### src/rtl/counter_bank_pkg.sv
// Shared defaults for the counter bank and a parameter sanity check used at elaboration.
package counter_bank_pkg;
  localparam int N_CH_DEF        = 10;
  localparam int W_DEF           = 4;
  localparam int MOD_DEF         = 10;
  localparam int INIT_DEF        = 1;
  localparam int BEEP_CYCLES_DEF = 50_000_000;
  localparam int TONE_HALF_DEF   = 25_000;

  function automatic bit params_ok(input int w, input int modv, input int init);
    return (w >= 1) && (w <= 30) && (modv >= 2) && (modv <= (1 << w))
        && (init >= 0) && (init < modv);
  endfunction
endpackage

### src/rtl/mod_counter_ch.sv
// One channel: button edge detect on tick, modulo counter with clear and active gating,
// registered wrap pulse; wrap_nxt lets the top line up the beep with the wrap.
module mod_counter_ch
  import counter_bank_pkg::*;
#(
  parameter int W    = W_DEF,
  parameter int MOD  = MOD_DEF,
  parameter int INIT = INIT_DEF
) (
  input  logic         clk,
  input  logic         rst,
  input  logic         tick,
  input  logic         en,
  input  logic         clear,
  input  logic         active,
  input  logic         btn,
  output logic [W-1:0] value,
  output logic         wrap,
  output logic         wrap_nxt
);
  localparam logic [W-1:0] MAX_V  = W'(MOD - 1);
  localparam logic [W-1:0] INIT_V = W'(INIT);

  logic         last_q, last_d;
  logic [W-1:0] cnt_q, cnt_d;
  logic         wrap_q, wrap_d;
  logic         press;

  always_comb begin
    press  = tick & btn & ~last_q;
    last_d = tick ? btn : last_q;
    cnt_d  = cnt_q;
    wrap_d = 1'b0;
    if (clear) begin
      cnt_d = INIT_V;
    end else if (press && en && active) begin
      if (cnt_q == MAX_V) begin
        cnt_d  = '0;
        wrap_d = 1'b1;
      end else begin
        cnt_d = cnt_q + W'(1);
      end
    end
  end

  // last resets high so a button held through reset needs a fresh press
  always_ff @(posedge clk) begin
    if (rst) begin
      last_q <= 1'b1;
      cnt_q  <= INIT_V;
      wrap_q <= 1'b0;
    end else begin
      last_q <= last_d;
      cnt_q  <= cnt_d;
      wrap_q <= wrap_d;
    end
  end

  assign value    = cnt_q;
  assign wrap     = wrap_q;
  assign wrap_nxt = wrap_d;
endmodule

### src/rtl/counter_bank.sv
// Bank of N_CH modulo counters with runtime active-channel count, plus a beep timer
// retriggered by any wrap and a square-wave tone generator for the buzzer.
module counter_bank
  import counter_bank_pkg::*;
#(
  parameter int N_CH        = N_CH_DEF,
  parameter int W           = W_DEF,
  parameter int MOD         = MOD_DEF,
  parameter int INIT        = INIT_DEF,
  parameter int BEEP_CYCLES = BEEP_CYCLES_DEF,
  parameter int TONE_HALF   = TONE_HALF_DEF,
  parameter int CW          = $clog2(N_CH + 1)
) (
  input  logic              clk,
  input  logic              rst,
  input  logic              tick,
  input  logic              en,
  input  logic              clear,
  input  logic [CW-1:0]     active_cnt,
  input  logic [N_CH-1:0]   btn,
  output logic [N_CH*W-1:0] values,
  output logic [N_CH-1:0]   wrap,
  output logic              beeping,
  output logic              beep
);
  localparam int TW = (BEEP_CYCLES > 1) ? $clog2(BEEP_CYCLES) : 1;
  localparam int HW = (TONE_HALF > 1) ? $clog2(TONE_HALF) : 1;
  localparam logic [TW-1:0] TIMER_LOAD = TW'(BEEP_CYCLES - 1);
  localparam logic [HW-1:0] TONE_LAST  = HW'(TONE_HALF - 1);

  if (!params_ok(W, MOD, INIT) || N_CH < 1 || N_CH > 16
      || BEEP_CYCLES < 1 || TONE_HALF < 1) begin : g_bad_params
    $error("counter_bank: illegal parameter combination");
  end

  logic [N_CH-1:0] act;
  logic [N_CH-1:0] wrap_nxt;

  always_comb begin
    act = '0;
    for (int i = 0; i < N_CH; i++) act[i] = int'(active_cnt) > i;
  end

  for (genvar i = 0; i < N_CH; i++) begin : g_ch
    mod_counter_ch #(.W(W), .MOD(MOD), .INIT(INIT)) u_ch (
      .clk     (clk),
      .rst     (rst),
      .tick    (tick),
      .en      (en),
      .clear   (clear),
      .active  (act[i]),
      .btn     (btn[i]),
      .value   (values[i*W +: W]),
      .wrap    (wrap[i]),
      .wrap_nxt(wrap_nxt[i])
    );
  end

  logic          beeping_q, beeping_d;
  logic          beep_q, beep_d;
  logic [TW-1:0] timer_q, timer_d;
  logic [HW-1:0] tone_q, tone_d;

  // Driven from the next-cycle wrap so beeping/beep rise together with the wrap pulse
  always_comb begin
    beeping_d = beeping_q;
    timer_d   = timer_q;
    if (|wrap_nxt) begin
      beeping_d = 1'b1;
      timer_d   = TIMER_LOAD;
    end else if (beeping_q) begin
      if (timer_q == '0) beeping_d = 1'b0;
      else               timer_d   = timer_q - TW'(1);
    end

    beep_d = beep_q;
    tone_d = tone_q;
    if (!beeping_d) begin
      beep_d = 1'b0;
      tone_d = '0;
    end else if (!beeping_q) begin
      beep_d = 1'b1;
      tone_d = '0;
    end else if (tone_q == TONE_LAST) begin
      beep_d = ~beep_q;
      tone_d = '0;
    end else begin
      tone_d = tone_q + HW'(1);
    end
  end

  always_ff @(posedge clk) begin
    if (rst) begin
      beeping_q <= 1'b0;
      beep_q    <= 1'b0;
      timer_q   <= '0;
      tone_q    <= '0;
    end else begin
      beeping_q <= beeping_d;
      beep_q    <= beep_d;
      timer_q   <= timer_d;
      tone_q    <= tone_d;
    end
  end

  assign beeping = beeping_q;
  assign beep    = beep_q;
endmodule
### config.mk
export PLATFORM = ihp-sg13g2
export DESIGN_NAME = counter_bank
export DESIGN_NICKNAME = d
export VERILOG_FILES = /design/src/rtl/counter_bank_pkg.sv /design/src/rtl/mod_counter_ch.sv /design/src/rtl/counter_bank.sv
export SDC_FILE = /design/constraint.sdc
export NUM_CORES = 1
export LEC_CHECK = 0
export ABC_AREA = 1
export BUFFER_PORTS_ARGS = -buffer_cell sg13g2_buf_2
export CORE_MARGIN = 17
export CORE_UTILIZATION = 55
export DETAILED_ROUTE_END_ITERATION = 10
export PLACE_DENSITY = 0.82
export SKIP_CTS_REPAIR_TIMING = 1
export SLEW_MARGIN = 20
export SYNTH_ARGS = -nofsm -noshare
export SYNTH_HDL_FRONTEND = slang
export SYNTH_SLANG_ARGS = --single-unit
export TNS_END_PERCENT = 20
### constraint.sdc
create_clock -name clk -period 1.7 [get_ports clk]
set_input_delay 0.085 -clock clk [delete_from_list [all_inputs] [get_ports clk]]
set_output_delay 0.085 -clock clk [all_outputs]
set_load 0.1 [all_outputs]
## Word-level counts from Yosys, hierarchy flattened

Cells that the tools add are included.

- Magnitude comparators: 10
- Add/subtract/negate cells: 12
- Reduce and logical (&&, ||, !) cells: 29
- Equal/unequal tests: 13
- Muxes and demuxes: 48
- Bitwise logic cells: 34

Operators with widths:

| kind | number |
|---|---|
| 26-bit two-way mux | 3 |
| 4-bit by 1-bit adder with 4-bit output (second input constant) | 10 |
| 4-bit equality test (second input constant) | 10 |
| 4-bit two-way mux | 10 |
| 1-bit two-way mux | 35 |
| 26-bit zero test | 1 |
| 26-bit by 1-bit subtractor with 26-bit output (second input constant) | 1 |
| 1-bit bitwise AND | 20 |
| 1-bit logical AND | 20 |
| 4-bit by 3-bit > comparator with 1-bit output (second input constant) | 4 |
| 15-bit by 1-bit adder with 15-bit output (second input constant) | 1 |
| 15-bit equality test (second input constant) | 1 |
| 1-bit NOT | 14 |
| 11-bit OR reduction | 1 |
| 10-bit OR reduction | 1 |
| 4-bit by 1-bit > comparator with 1-bit output (second input constant) | 2 |
| 4-bit by 2-bit > comparator with 1-bit output (second input constant) | 2 |
| 4-bit > comparator (second input constant) | 2 |
| 2-bit AND reduction | 2 |
| 2-bit OR reduction | 2 |
| 4-bit OR reduction | 1 |
| 2-bit by 1-bit != test with 1-bit output (second input constant) | 1 |
| 2-bit != test (second input constant) | 1 |
| 2-bit nonzero test | 1 |

- Output and inout port bits: 52
- Input port bits: 19
- Flip-flop bits (word level): 103
- Logic and storage cells: 181

## Depth between registers and ports, before layout

Gate-level depths: netlist of the first run.

- Depth after elaboration: 10
- Depth in mapped cells: 15

## Cells and area by module

A second synthesis of the first run with hierarchy kept.

- Cells, all modules: 726
- Area total of the unflattened synthesis: 10421.9 um2

By module, submodules not included:

| module | area an instance (um2) | sequential area each (um2) | cells each | times used |
|---|---|---|---|---|
| mod_counter_ch | 615.1 | 293.9 | 43 | 10 |
| counter_bank | 4271.1 | 2106.5 | 296 | 1 |

## Worst setup path after synthesis of the first run

Ideal clock, no wire load.

- Path type: register to register
- From: register g_ch[1].u_ch.cnt_q[0]
- To: register tone_q[12]
- Data arrival time: 1484 ps
- Setup time: 126 ps
- Cell stages (with the launch flop): 15
- Setup slack: 91 ps
- Path buffers: 2
- Period minus slack after synthesis: 1609 ps
- Cells stage by stage: dfrbpq_1 -> inv_1 -> nor2_1 -> nand4_1 -> nor2_1 -> nor2_1 -> nand2_1 -> nor2_1 -> nand2_2 -> nor2_2 -> buf_8 -> nor3_2 -> inv_4 -> buf_8 -> nor3_2

- Cells in the longest elaborated chain, start to end: 8

Ends and longest elaborated chain:

| item | RTL line | text |
|---|---|---|
| from (decl) | mod_counter_ch.sv:25 | `logic [W-1:0] cnt_q, cnt_d;` |
| from (signal assigned) | mod_counter_ch.sv:54 | `cnt_q <= cnt_d;` |
| 4-bit equality test | mod_counter_ch.sv:37 | `if (cnt_q == MAX_V) begin` |
| 1-bit two-way mux | mod_counter_ch.sv:37 |  |
| 1-bit two-way mux | mod_counter_ch.sv:36 | `end else if (press && en && active) begin` |
| 1-bit two-way mux | mod_counter_ch.sv:34 | `if (clear) begin` |
| 10-bit OR reduction | counter_bank.sv:68 | `if (\|wrap_nxt) begin` |
| 1-bit two-way mux | counter_bank.sv:68 |  |
| 1-bit NOT (no source line) | -- |  |
| 4-bit OR reduction (no source line) | -- |  |
| to (signal assigned) | counter_bank.sv:102 | `tone_q <= tone_d;` |
| to (decl) | counter_bank.sv:62 | `logic [HW-1:0] tone_q, tone_d;` |

No other way between the ends.
A chain may end at the register's enable or synchronous reset.

## Final worst setup path of the first run

- From: register timer_q[15]
- To: register timer_q[21]

- Cells in the longest elaborated chain, start to end: 4
- Elaborated cells on any way between the ends: 7
- Classes of those cells: 1 x add/sub; 1 x eq/ne; 3 x mux; 2 x reduce/logical

Ends and longest elaborated chain:

| item | RTL line | text |
|---|---|---|
| from (decl) | counter_bank.sv:61 | `logic [TW-1:0] timer_q, timer_d;` |
| from (signal assigned) | counter_bank.sv:101 | `timer_q <= timer_d;` |
| 26-bit by 1-bit subtractor with 26-bit output | counter_bank.sv:73 | `else timer_d = timer_q - TW'(1);` |
| 26-bit two-way mux | counter_bank.sv:72 | `if (timer_q == '0) beeping_d = 1'b0;` |
| 26-bit two-way mux | counter_bank.sv:71 | `end else if (beeping_q) begin` |
| 26-bit two-way mux | counter_bank.sv:68 |  |

Parallel ways exist; a longest one is shown, timed or not. The select of a mux whose other input is x is not followed.

==> out/results.txt, run 1 <==
Routed via count - 4,702
Slew margin rel. - 87.4%
Reg2Reg Setup Slack - 0.13 ns
Max Slew Vio Count - 0
Clock tree from TritonCTS - built
Worst Hold Launch - tick
Worst EP arrival - 1.78 ns
Synth Warn # - 1
Post-DRT Antenna Nets - 0
PwrDens - 408 nW/um2
Worst hold stages - 3
Outcome - complete, but fails checks
Fin. Hold Viols - 0
Gr usage total - 8.54%
CTS Sinks - 103
DR vias/cell - 5.50
Ys flop type - dfrbpq_1
CP required - 1.91 ns
Peak supply drop - 5.30 mV
CP delay by family, top - simple AND/OR/NAND/NOR gates
Unique masters post-synth - 32
Root Driver - buf_4
Seq/Total Area, Yosys - 52.2%
Leak - 387 nW
Post-Syn Area per Cell - 14.9 um2
Pin count of the biggest net entering global routing - 17
Most frequent cell after synthesis - dfrbpq_1
Reg2Reg Depth - 11
Htree depth - 4
Die area - 27,800 um2
Max Cap Viol - 0
Core Rows - 34
Max Clk Rate - 638 MHz
Avg WL per Cell - 20.0 um
# fillers - 872
Most used cell along the critical path - buf_1
Die Y - 167 um
Setup violators final - 0
Worst-path maximum fanout - 6
FF+latch count, synth - 103
Initial core utilization - 57.0%
Fraction of final layout cells sized beyond drive strength 1 - 14.3%
Top-area cell type share of the netlist area - 52.2%
Port Buffers - 70
Setup TNS Final - 0 ns
Crit. End Element - flop
P&R area growth vs syn - 19.1%
DR DRC count - 0
Max-fanout violation count - 1
CP Cell Sequence - inv_1 > nand2b_1 > nor3_1 > nand3_1 > nor3_2 > nor2_1 > nor2_2 > buf_1 > buf_1 > nand2_1 > a21oi_1
Area contributors post-synth - dfrbpq_1 (52%), nor2_1 (6.1%), nand2_1 (6.0%), inv_1 (5.1%), a21oi_1 (5.1%)
Tcrit/Tclk final - 92.2%
Failing checks - max-fanout violations
Total wire length - 17.1 mm
NumNets Final - 867
Crit-path slowest cell - dfrbpq_1
Post-Syn Instances - 649
Cell Area, Synth - 9670 um2
GP Congestion - 0.534
Clock period minus final worst setup slack - 1.57 ns
Area of the multi-input gates - 3840 um2
N_diodes - 0
Synth cell count leaders - dfrbpq_1 (103), inv_1 (91), nor2_1 (81), nand2_1 (80), a21oi_1 (54)
RR Startpoint - timer_q[15]
Hold Path End - g_ch[4].u_ch.last_q
Deepest clock path buffer count - 2
HP Class - in -> reg
Post-DP HPWL - 13.4 mm
IO Pins - 71
Reg area - 5050 um2
Tapcells - 0
Yosys top cell by area - dfrbpq_1
Global route total overflow - 0
Crit Path Class - reg -> reg
Worst hold slack - 0.00747 ns
Clk slew on worst S/H paths - 0.04 ns
Final setup skew - 0.00757 ns
CTS Buf Count - 17
Initial antenna violation count - 0
Vias in the first global route - 4,842
Crit path launch type - flop
First-pass DRT Iterations - 4
R2r endpoint - timer_q[21]
Iter 0 DRT Violations - 236
WP depth - 11
Core area - 17,000 um2
Clock Latency Late Sink - 0.34 ns
Max stage delay on crit path - 0.20 ns
Width of the die - 167 um
First-pass GRT wire length - 28.3 mm
Slew @ Worst Pin - 0.316 ns
RSZ-0062 raised after global routing - no
Worst path bufs/invs - 3
==> final cells by class <==
type,instances,area share (%)
Multi-Input combinational cell,426,33.3
Clock inverter,9,0.425
Clock buffer,17,3.40
Timing Repair Buffer,102,7.99
Inverter,95,4.58
Sequential cell,103,43.8
Tie cell,103,6.49
==> power breakdown <==
part           switching (mW)  internal (mW)
clock network           0.584          0.726
logic                   0.102         0.0401
registers             0.00621           3.24
total                   0.692           4.01
==> worst min-delay path: stages <==
cell and delay [ns]:
buf_2 0.08, nand2_1 0.06, nand3_1 0.08
==> metrics by stage <==
stage	util (%)	worst slack, ns	instances	power, mW	area [um2]
floorplan	-	0.0910	751	3.37	10400
global placement	64.6	0.212	819	3.41	11000
detailed placement	64.6	0.118	819	3.41	11000
CTS	67.2	0.140	845	4.73	11400
global route	67.9	0.00269	855	4.84	11500
finish	67.9	0.132	855	4.70	11500
==> layout by cell type, fill, tap and decap left out, drive strengths merged <==
| cell type | netlist | layout |
|---|---|---|
| nor3 | 53 | 53 |
| dlygate4sd3 | 0 | 5 |
| and3 | 1 | 1 |
| nand2b | 12 | 12 |
| nand3b | 3 | 3 |
| inv | 95 | 104 |
| a21oi | 55 | 55 |
| nor2b | 12 | 12 |
| nor4 | 9 | 9 |
| nor2 | 88 | 88 |
| nand3 | 23 | 23 |
| and2 | 12 | 12 |
| xnor2 | 4 | 4 |
| xor2 | 2 | 2 |
| buf | 24 | 114 |
| tiehi | 1 | 103 |
| nand2 | 88 | 88 |
| nand4 | 12 | 12 |
| dfrbpq | 103 | 103 |
| a221oi | 4 | 4 |
| o21ai | 38 | 38 |
| or2 | 2 | 2 |
| a21o | 8 | 8 |
==> worst max-delay path by stage <==
stage | startpoint | end | slack [ns]
after floorplan | g_ch[1].u_ch.value[0] | tone_q[12] | 0.09
after global placement | active_cnt[3] | timer_q[21] | 0.21
after detailed placement | active_cnt[3] | timer_q[21] | 0.12
after CTS | tone_q[0] | tone_q[14] | 0.14
after global routing | timer_q[11] | timer_q[21] | 0.003
final | timer_q[15] | timer_q[21] | 0.13
==> routing by layer <==
| layer | vias to the layer above | global-route usage (%) | wire length (um) |
|---|---|---|---|
| Metal1 | 2486 | - | - |
| Metal2 | 2080 | 22.1 | 9490 |
| Metal3 | 136 | 12.8 | 7070 |
| Metal4 | 0 | 0.410 | 538 |
| Metal5 | - | 0 | 0 |
==> sequential cells by signal (all words and copies together), names as in the netlist <==
name / count
g_ch.u_ch.last_q: 10
g_ch.u_ch.wrap: 10
beep: 1
beeping: 1
timer_q: 26
tone_q: 15
g_ch.u_ch.value: 40
==> cell families after synthesis <==
family          synth area share [%]
xor+xnor                       0.900
simple gates                    28.3
other cells                   0.0750
flops                           52.2
buf+inv                         8.08
compound gates                  10.4
Note: power is estimated with default switching activity, not from simulation.
==> run 2: changes to the inputs <==
--- a/config.mk
+++ b/config.mk
@@ -11,6 +11,7 @@
 export CORE_UTILIZATION = 55
 export DETAILED_ROUTE_END_ITERATION = 10
 export PLACE_DENSITY = 0.82
+export RECOVER_POWER = 25
 export SKIP_CTS_REPAIR_TIMING = 1
 export SLEW_MARGIN = 20
 export SYNTH_ARGS = -nofsm -noshare
==> run 2 against run 1 <==
  * The flow still finishes with violations (max-fanout violations)
  * Final area is 0.43% lower
  * Worst hold slack improved by 0.0022 ns
  * Die area stayed put
  * Clock power barely moved
  * Sequential cell count is the same
  * Worst setup slack improved by 0.0018 ns
  * Register-to-register slack is essentially flat
  * Critical path depth stayed put
  * Power about the same
  * Sequential power is essentially flat
  * Via count is 0.19% lower
  * Clock-buffer cell count unchanged
  * Largest power group unchanged
  * Highest routed layer unchanged
==> out/results.txt, run 2 (synthesis results as in run 1) <==
Crit Path Class - reg -> reg
Failing checks - max-fanout violations
Final setup skew - 0.00757 ns
Max reg flops - 40
CTS Sinks - 103
# fillers - 885
Slew @ Worst Pin - 0.429 ns
Area of the multi-input gates - 3840 um2
Die Y - 167 um
Reg2Reg Setup Slack - 0.13 ns
Outcome - complete, but fails checks
Finished Layout Cells - 855
Clock Latency Late Sink - 0.34 ns
Max Clk Rate - 639 MHz
Worst-path maximum fanout - 6
Fin. Hold Viols - 0
Crit path launch type - flop
Crit path from - timer_q[15]
Initial core utilization - 57.0%
Crit. End Element - flop
Leak - 386 nW
Clk slew on worst S/H paths - 0.04 ns
Avg WL per Cell - 20.0 um
Clock tree from TritonCTS - built
Port Buffers - 70
Worst hold slack - 0.00970 ns
Post-DRT Antenna Nets - 0
Worst Setup EP - timer_q[21]
Clock period minus final worst setup slack - 1.57 ns
Iter 0 DRT Violations - 241
Tcrit/Tclk final - 92.1%
RR Startpoint - timer_q[15]
Deepest clock path buffer count - 2
Width of the die - 167 um
Slew margin rel. - 82.9%
Max Cap Viol - 0
First-pass GRT wire length - 28.3 mm
DR WL Metal4 - 535 um
Max Slew Vio Count - 0
GP Congestion - 0.534
Cells after DPL - 819
RSZ-0062 raised after global routing - no
Vias in the first global route - 4,842
CP required - 1.91 ns
Reg2Reg Depth - 11
R2r endpoint - timer_q[21]
Worst hold stages - 3
Max-fanout violation count - 1
HP Class - in -> reg
Pin count of the biggest net entering global routing - 17
Commonest non-fill, non-tap cells in the layout - dfrbpq_1 (103), tiehi (103), inv_1 (100), nor2_1 (81), nand2_1 (80)
Core area - 17,000 um2
DR DRC count - 0
Worst EP arrival - 1.77 ns
Initial antenna violation count - 0
Routed via count - 4,693
P&R area growth vs syn - 18.6%
IO Pins - 71
Global route total overflow - 0
Metal2 wire length - 9.46 mm
Crit-path slowest cell - dfrbpq_1
Die area - 27,800 um2
Metal3 WL post-DR - 7.07 mm
Setup TNS Final - 0 ns
Tapcells - 0
Core Rows - 34
CTS Buf Count - 17
PwrDens - 410 nW/um2
Setup violators final - 0
N_diodes - 0
First-pass DRT Iterations - 4
Peak supply drop - 5.30 mV
Reg area - 5050 um2
CP Cell Sequence - inv_1 > nand2b_1 > nor3_1 > nand3_1 > nor3_2 > nor2_1 > nor2_2 > buf_1 > buf_1 > nand2_1 > a21oi_1
Max stage delay on crit path - 0.20 ns
Root Driver - buf_4
NumNets Final - 867
Htree depth - 4
Most used cell along the critical path - buf_1
Fraction of final layout cells sized beyond drive strength 1 - 11.1%
Post-DP HPWL - 13.4 mm
Total wire length - 17.1 mm
DR vias/cell - 5.49
Gr usage total - 8.54%
-- run 2: cell count changes in the layout (fill, tap and decap cells not counted) --
cell | before | now
buf_1 | 26 | 53
buf_2 | 70 | 43
-- run 2: area by class of cell --
class	count	share of cell area [%]
inverters	95	4.60
repair buffers	102	7.59
tie cells	103	6.52
flip-flops and latches	103	44.0
clock inverters	9	0.427
multi-input cells	426	33.5
clock buffers	17	3.42
-- run 2: where the power goes --
part           total, mW  internal (mW)  switching (mW)
Combinational      0.141         0.0397           0.102
Sequential          3.25           3.24         0.00621
Clock               1.31          0.726           0.583
-- run 2: worst min-delay path by stage --
stage | startpoint | endpoint | slack [ns]
CTS | rst | timer_q[14] | -0.07
detailed placement | g_ch[2].u_ch.value[2] | g_ch[2].u_ch.value[2] | 0.29
finish | tick | g_ch[4].u_ch.last_q | 0.01
global route | tick | g_ch[4].u_ch.last_q | 0.004
global placement | tone_q[0] | tone_q[0] | 0.27
floorplan | btn[6] | g_ch[6].u_ch.last_q | 0.22
-- run 2: per-layer routing --
metal	track usage (%)	share of wire (%)
Metal4	0.410	3.1
Metal2	22.1	55
Metal3	12.8	41
Metal5	0	0
-- run 2: critical path: cells and delay by family, from the launching register on --
kind            cells  cell delay (ns)
buf+inv             3             0.33
flops               1             0.20
compound gates      1             0.08
simple gates        7             0.83
-- run 2: per-stage QoR --
stage                     total power, mW  setup slack, ns  utilization [%]  instance area, um2
after floorplan                      3.37           0.0910                -               10400
after global routing                 4.84          0.00266             67.6               11500
after CTS                            4.73            0.140             67.2               11400
final                                4.70            0.134             67.6               11500
after detailed placement             3.41            0.118             64.6               11000
after global placement               3.41            0.212             64.6               11000
==> run 3: changes to the inputs <==
--- a/config.mk
+++ b/config.mk
@@ -10,11 +10,12 @@
 export CORE_MARGIN = 17
 export CORE_UTILIZATION = 55
 export DETAILED_ROUTE_END_ITERATION = 10
-export PLACE_DENSITY = 0.82
+export PLACE_DENSITY = 0.8
 export RECOVER_POWER = 25
 export SKIP_CTS_REPAIR_TIMING = 1
 export SLEW_MARGIN = 20
 export SYNTH_ARGS = -nofsm -noshare
 export SYNTH_HDL_FRONTEND = slang
+export SYNTH_HIERARCHICAL = 1
 export SYNTH_SLANG_ARGS = --single-unit
 export TNS_END_PERCENT = 20
==> run 3 against run 2 <==
  * The flow still finishes with violations (max-fanout violations)
  * Largest power group unchanged
  * Clock-buffer cell count is 4 higher
  * Sequential share of layout area fell by 3.3 points
  * Clock skew shrank 0.0023 ns
  * Utilization grew 1.6 points
  * Sequential cell count unchanged
  * Sequential power about the same
  * Clock power increased by 4%
  * Critical path type is now in -> reg
==> out/results.txt, run 3 <==
Outcome - complete, but fails checks
Failing checks - max-fanout violations
Pin count of the biggest net entering global routing - 17
Cell Area, Synth - 10,400 um2
First-pass DRT Iterations - 4
Most common cell after layout, fill and taps aside - nand2_1
DR WL Metal4 - 509 um
Post-DRT Antenna Nets - 0
Max Clk Rate - 635 MHz
Core area - 18,200 um2
Final setup skew - 0.00530 ns
Clk pwr share - 28.4%
Max reg flops - 40
Area contributors post-synth - dfrbpq_1 (48%), nand2_1 (10%), a21oi_1 (6.9%), nor2_1 (4.1%), inv_1 (4.1%)
Post-synthesis compound-gate area fraction - 10.6%
DR DRC count - 0
CP required - 1.89 ns
Tcrit/Tclk final - 92.6%
RSZ-0062 raised after global routing - yes
Gr usage total - 8.70%
Crit path launch type - input port
Top-area cell type share of the netlist area - 48.4%
Initial antenna violation count - 0
Avg WL per Cell - 19.2 um
Metal2 wire length - 10.6 mm
Seq pwr share - 67.9%
Mux cell area share after synthesis - 0%
Ys flop type - dfrbpq_1
Vias in the first global route - 5,092
Die Y - 172 um
Post-synthesis simple-gate area fraction - 32.6%
Synth cell count leaders - nand2_1 (144), dfrbpq_1 (103), a21oi_1 (79), inv_1 (78), nor2_1 (59)
Crit Path Class - in -> reg
Crit. End Element - flop
Commonest non-fill, non-tap cells in the layout - nand2_1 (147), tiehi (103), inv_1 (87), a21oi_1 (79), buf_2 (69)
Seq/Total Area, Yosys - 48.4%
Iter 0 DRT Violations - 221
Tapcells - 0
HP Class - in -> reg
Die area - 29,500 um2
FF+latch count, synth - 103
Pint - 4.06 mW
DR vias/cell - 5.24
Clock period minus final worst setup slack - 1.57 ns
Worst EP arrival - 1.77 ns
Slew margin rel. - 83.2%
Width of the die - 172 um
Post-place setup slack - 0.0474 ns
Total wire length - 18.5 mm
Clock Latency Late Sink - 0.33 ns
Leak - 412 nW
P&R area growth vs syn - 20.6%
Finished Layout Cells - 960
Max Cap Viol - 0
Unique masters post-synth - 31
Peak supply drop - 9.94 mV
First-pass GRT wire length - 30.2 mm
Slew @ Worst Pin - 0.421 ns
Post-Syn Instances - 726
Worst-path maximum fanout - 8
Most frequent cell after synthesis - nand2_1
NumNets Final - 968
Max-fanout violation count - 1
Root Driver - buf_4
Power share of the combinational group - 3.7%
Switch share - 15.2%
Metal3 WL post-DR - 7.32 mm
Clk slew on worst S/H paths - 0.04 ns
Post-DP HPWL - 14.7 mm
PwrDens - 381 nW/um2
Worst hold slack - 0.00217 ns
Yosys top cell by area - dfrbpq_1
GP Congestion - 0.532
Cells after DPL - 920
Setup violators final - 0
Fin area - 12,600 um2
Final worst slack - 0.125 ns
Area after DPL - 12,000 um2
CTS Buf Count - 17
Port Buffers - 70
Clock tree from TritonCTS - built
IO Pins - 71
Switching Power - 0.729 mW
Fraction of final layout cells sized beyond drive strength 1 - 21.3%
CTS Sinks - 103
Deepest clock path buffer count - 2
Routed via count - 5,028
Htree depth - 4
Post-Syn Area per Cell - 14.4 um2
Main combinational cell family by area after synthesis - simple AND/OR/NAND/NOR gates
Global route total overflow - 0
Setup TNS Final - 0 ns
Synth Warn # - 13
Initial core utilization - 57.4%
N_diodes - 0
Fin. Hold Viols - 0
Core Rows - 35
Max Slew Vio Count - 0
Xor/xnor share of the synthesized area - 1.53%
[run 3: worst paths after layout]
check        cells past startpoint        from             endpoint  slack, ns
max                             15      btn[7]            tone_q[1]       0.13
min                              3        tick  g_ch[2].u_ch/last_q      0.002
max reg2reg                     12  timer_q[0]            tone_q[5]       0.14
min reg2reg                      1   tone_q[0]            tone_q[0]       0.29
[run 3: critical path, stage by stage]
cell and delay [ns]:
dlygate4sd3_1 0.35, buf_1 0.08, nand2_2 0.06, nor2_2 0.05, nand2b_1 0.19, nor3_2 0.15, nor4_1 0.08, nand3_1 0.07
inv_1 0.06, nand2_2 0.06, inv_4 0.05, nor2_2 0.08, nand3_1 0.14, buf_2 0.16, nor3_1 0.11
[run 3: final cells by class]
type,instances,area (um2)
clock buffers,21,421
clock inverters,9,49.0
fillers,900,5590
inverters,90,515
multi-input cells,515,4620
flip-flops and latches,103,5110
tie cells,103,748
repair buffers,119,1100
[run 3: power groups by stage]
stage,clock network (mW),registers (mW),logic (mW)
floorplan,0,3.30,0.0912
global placement,0,3.29,0.159
detailed placement,0,3.29,0.163
CTS,1.40,3.26,0.163
global route,1.48,3.25,0.200
finish,1.36,3.26,0.178
[run 3: kinds of logic after synthesis]
family	Yosys count
xor gates and xnor gates	11
buffers and inverters	97
other	11
and+or+nand+nor	385
AOI/OAI and AO/OA	119
DFF	103
[run 3: per-stage QoR]
stage          util [%]  power (mW)
4_1_cts            68.7        4.82
3_5_place_dp       66.1        3.46
2_1_floorplan         -        3.39
6_report           69.2        4.79
3_3_place_gp       66.1        3.45
5_1_grt            69.2        4.93
[run 3: metal layers]
| layer | vias to the layer above | part of all wire (%) | track usage, % |
|---|---|---|---|
| Metal1 | 2741 | - | - |
| Metal2 | 2188 | 58 | 23.2 |
| Metal3 | 99 | 40 | 12.6 |
| Metal4 | 0 | 2.8 | 0.215 |
| Metal5 | - | 0 | 0 |
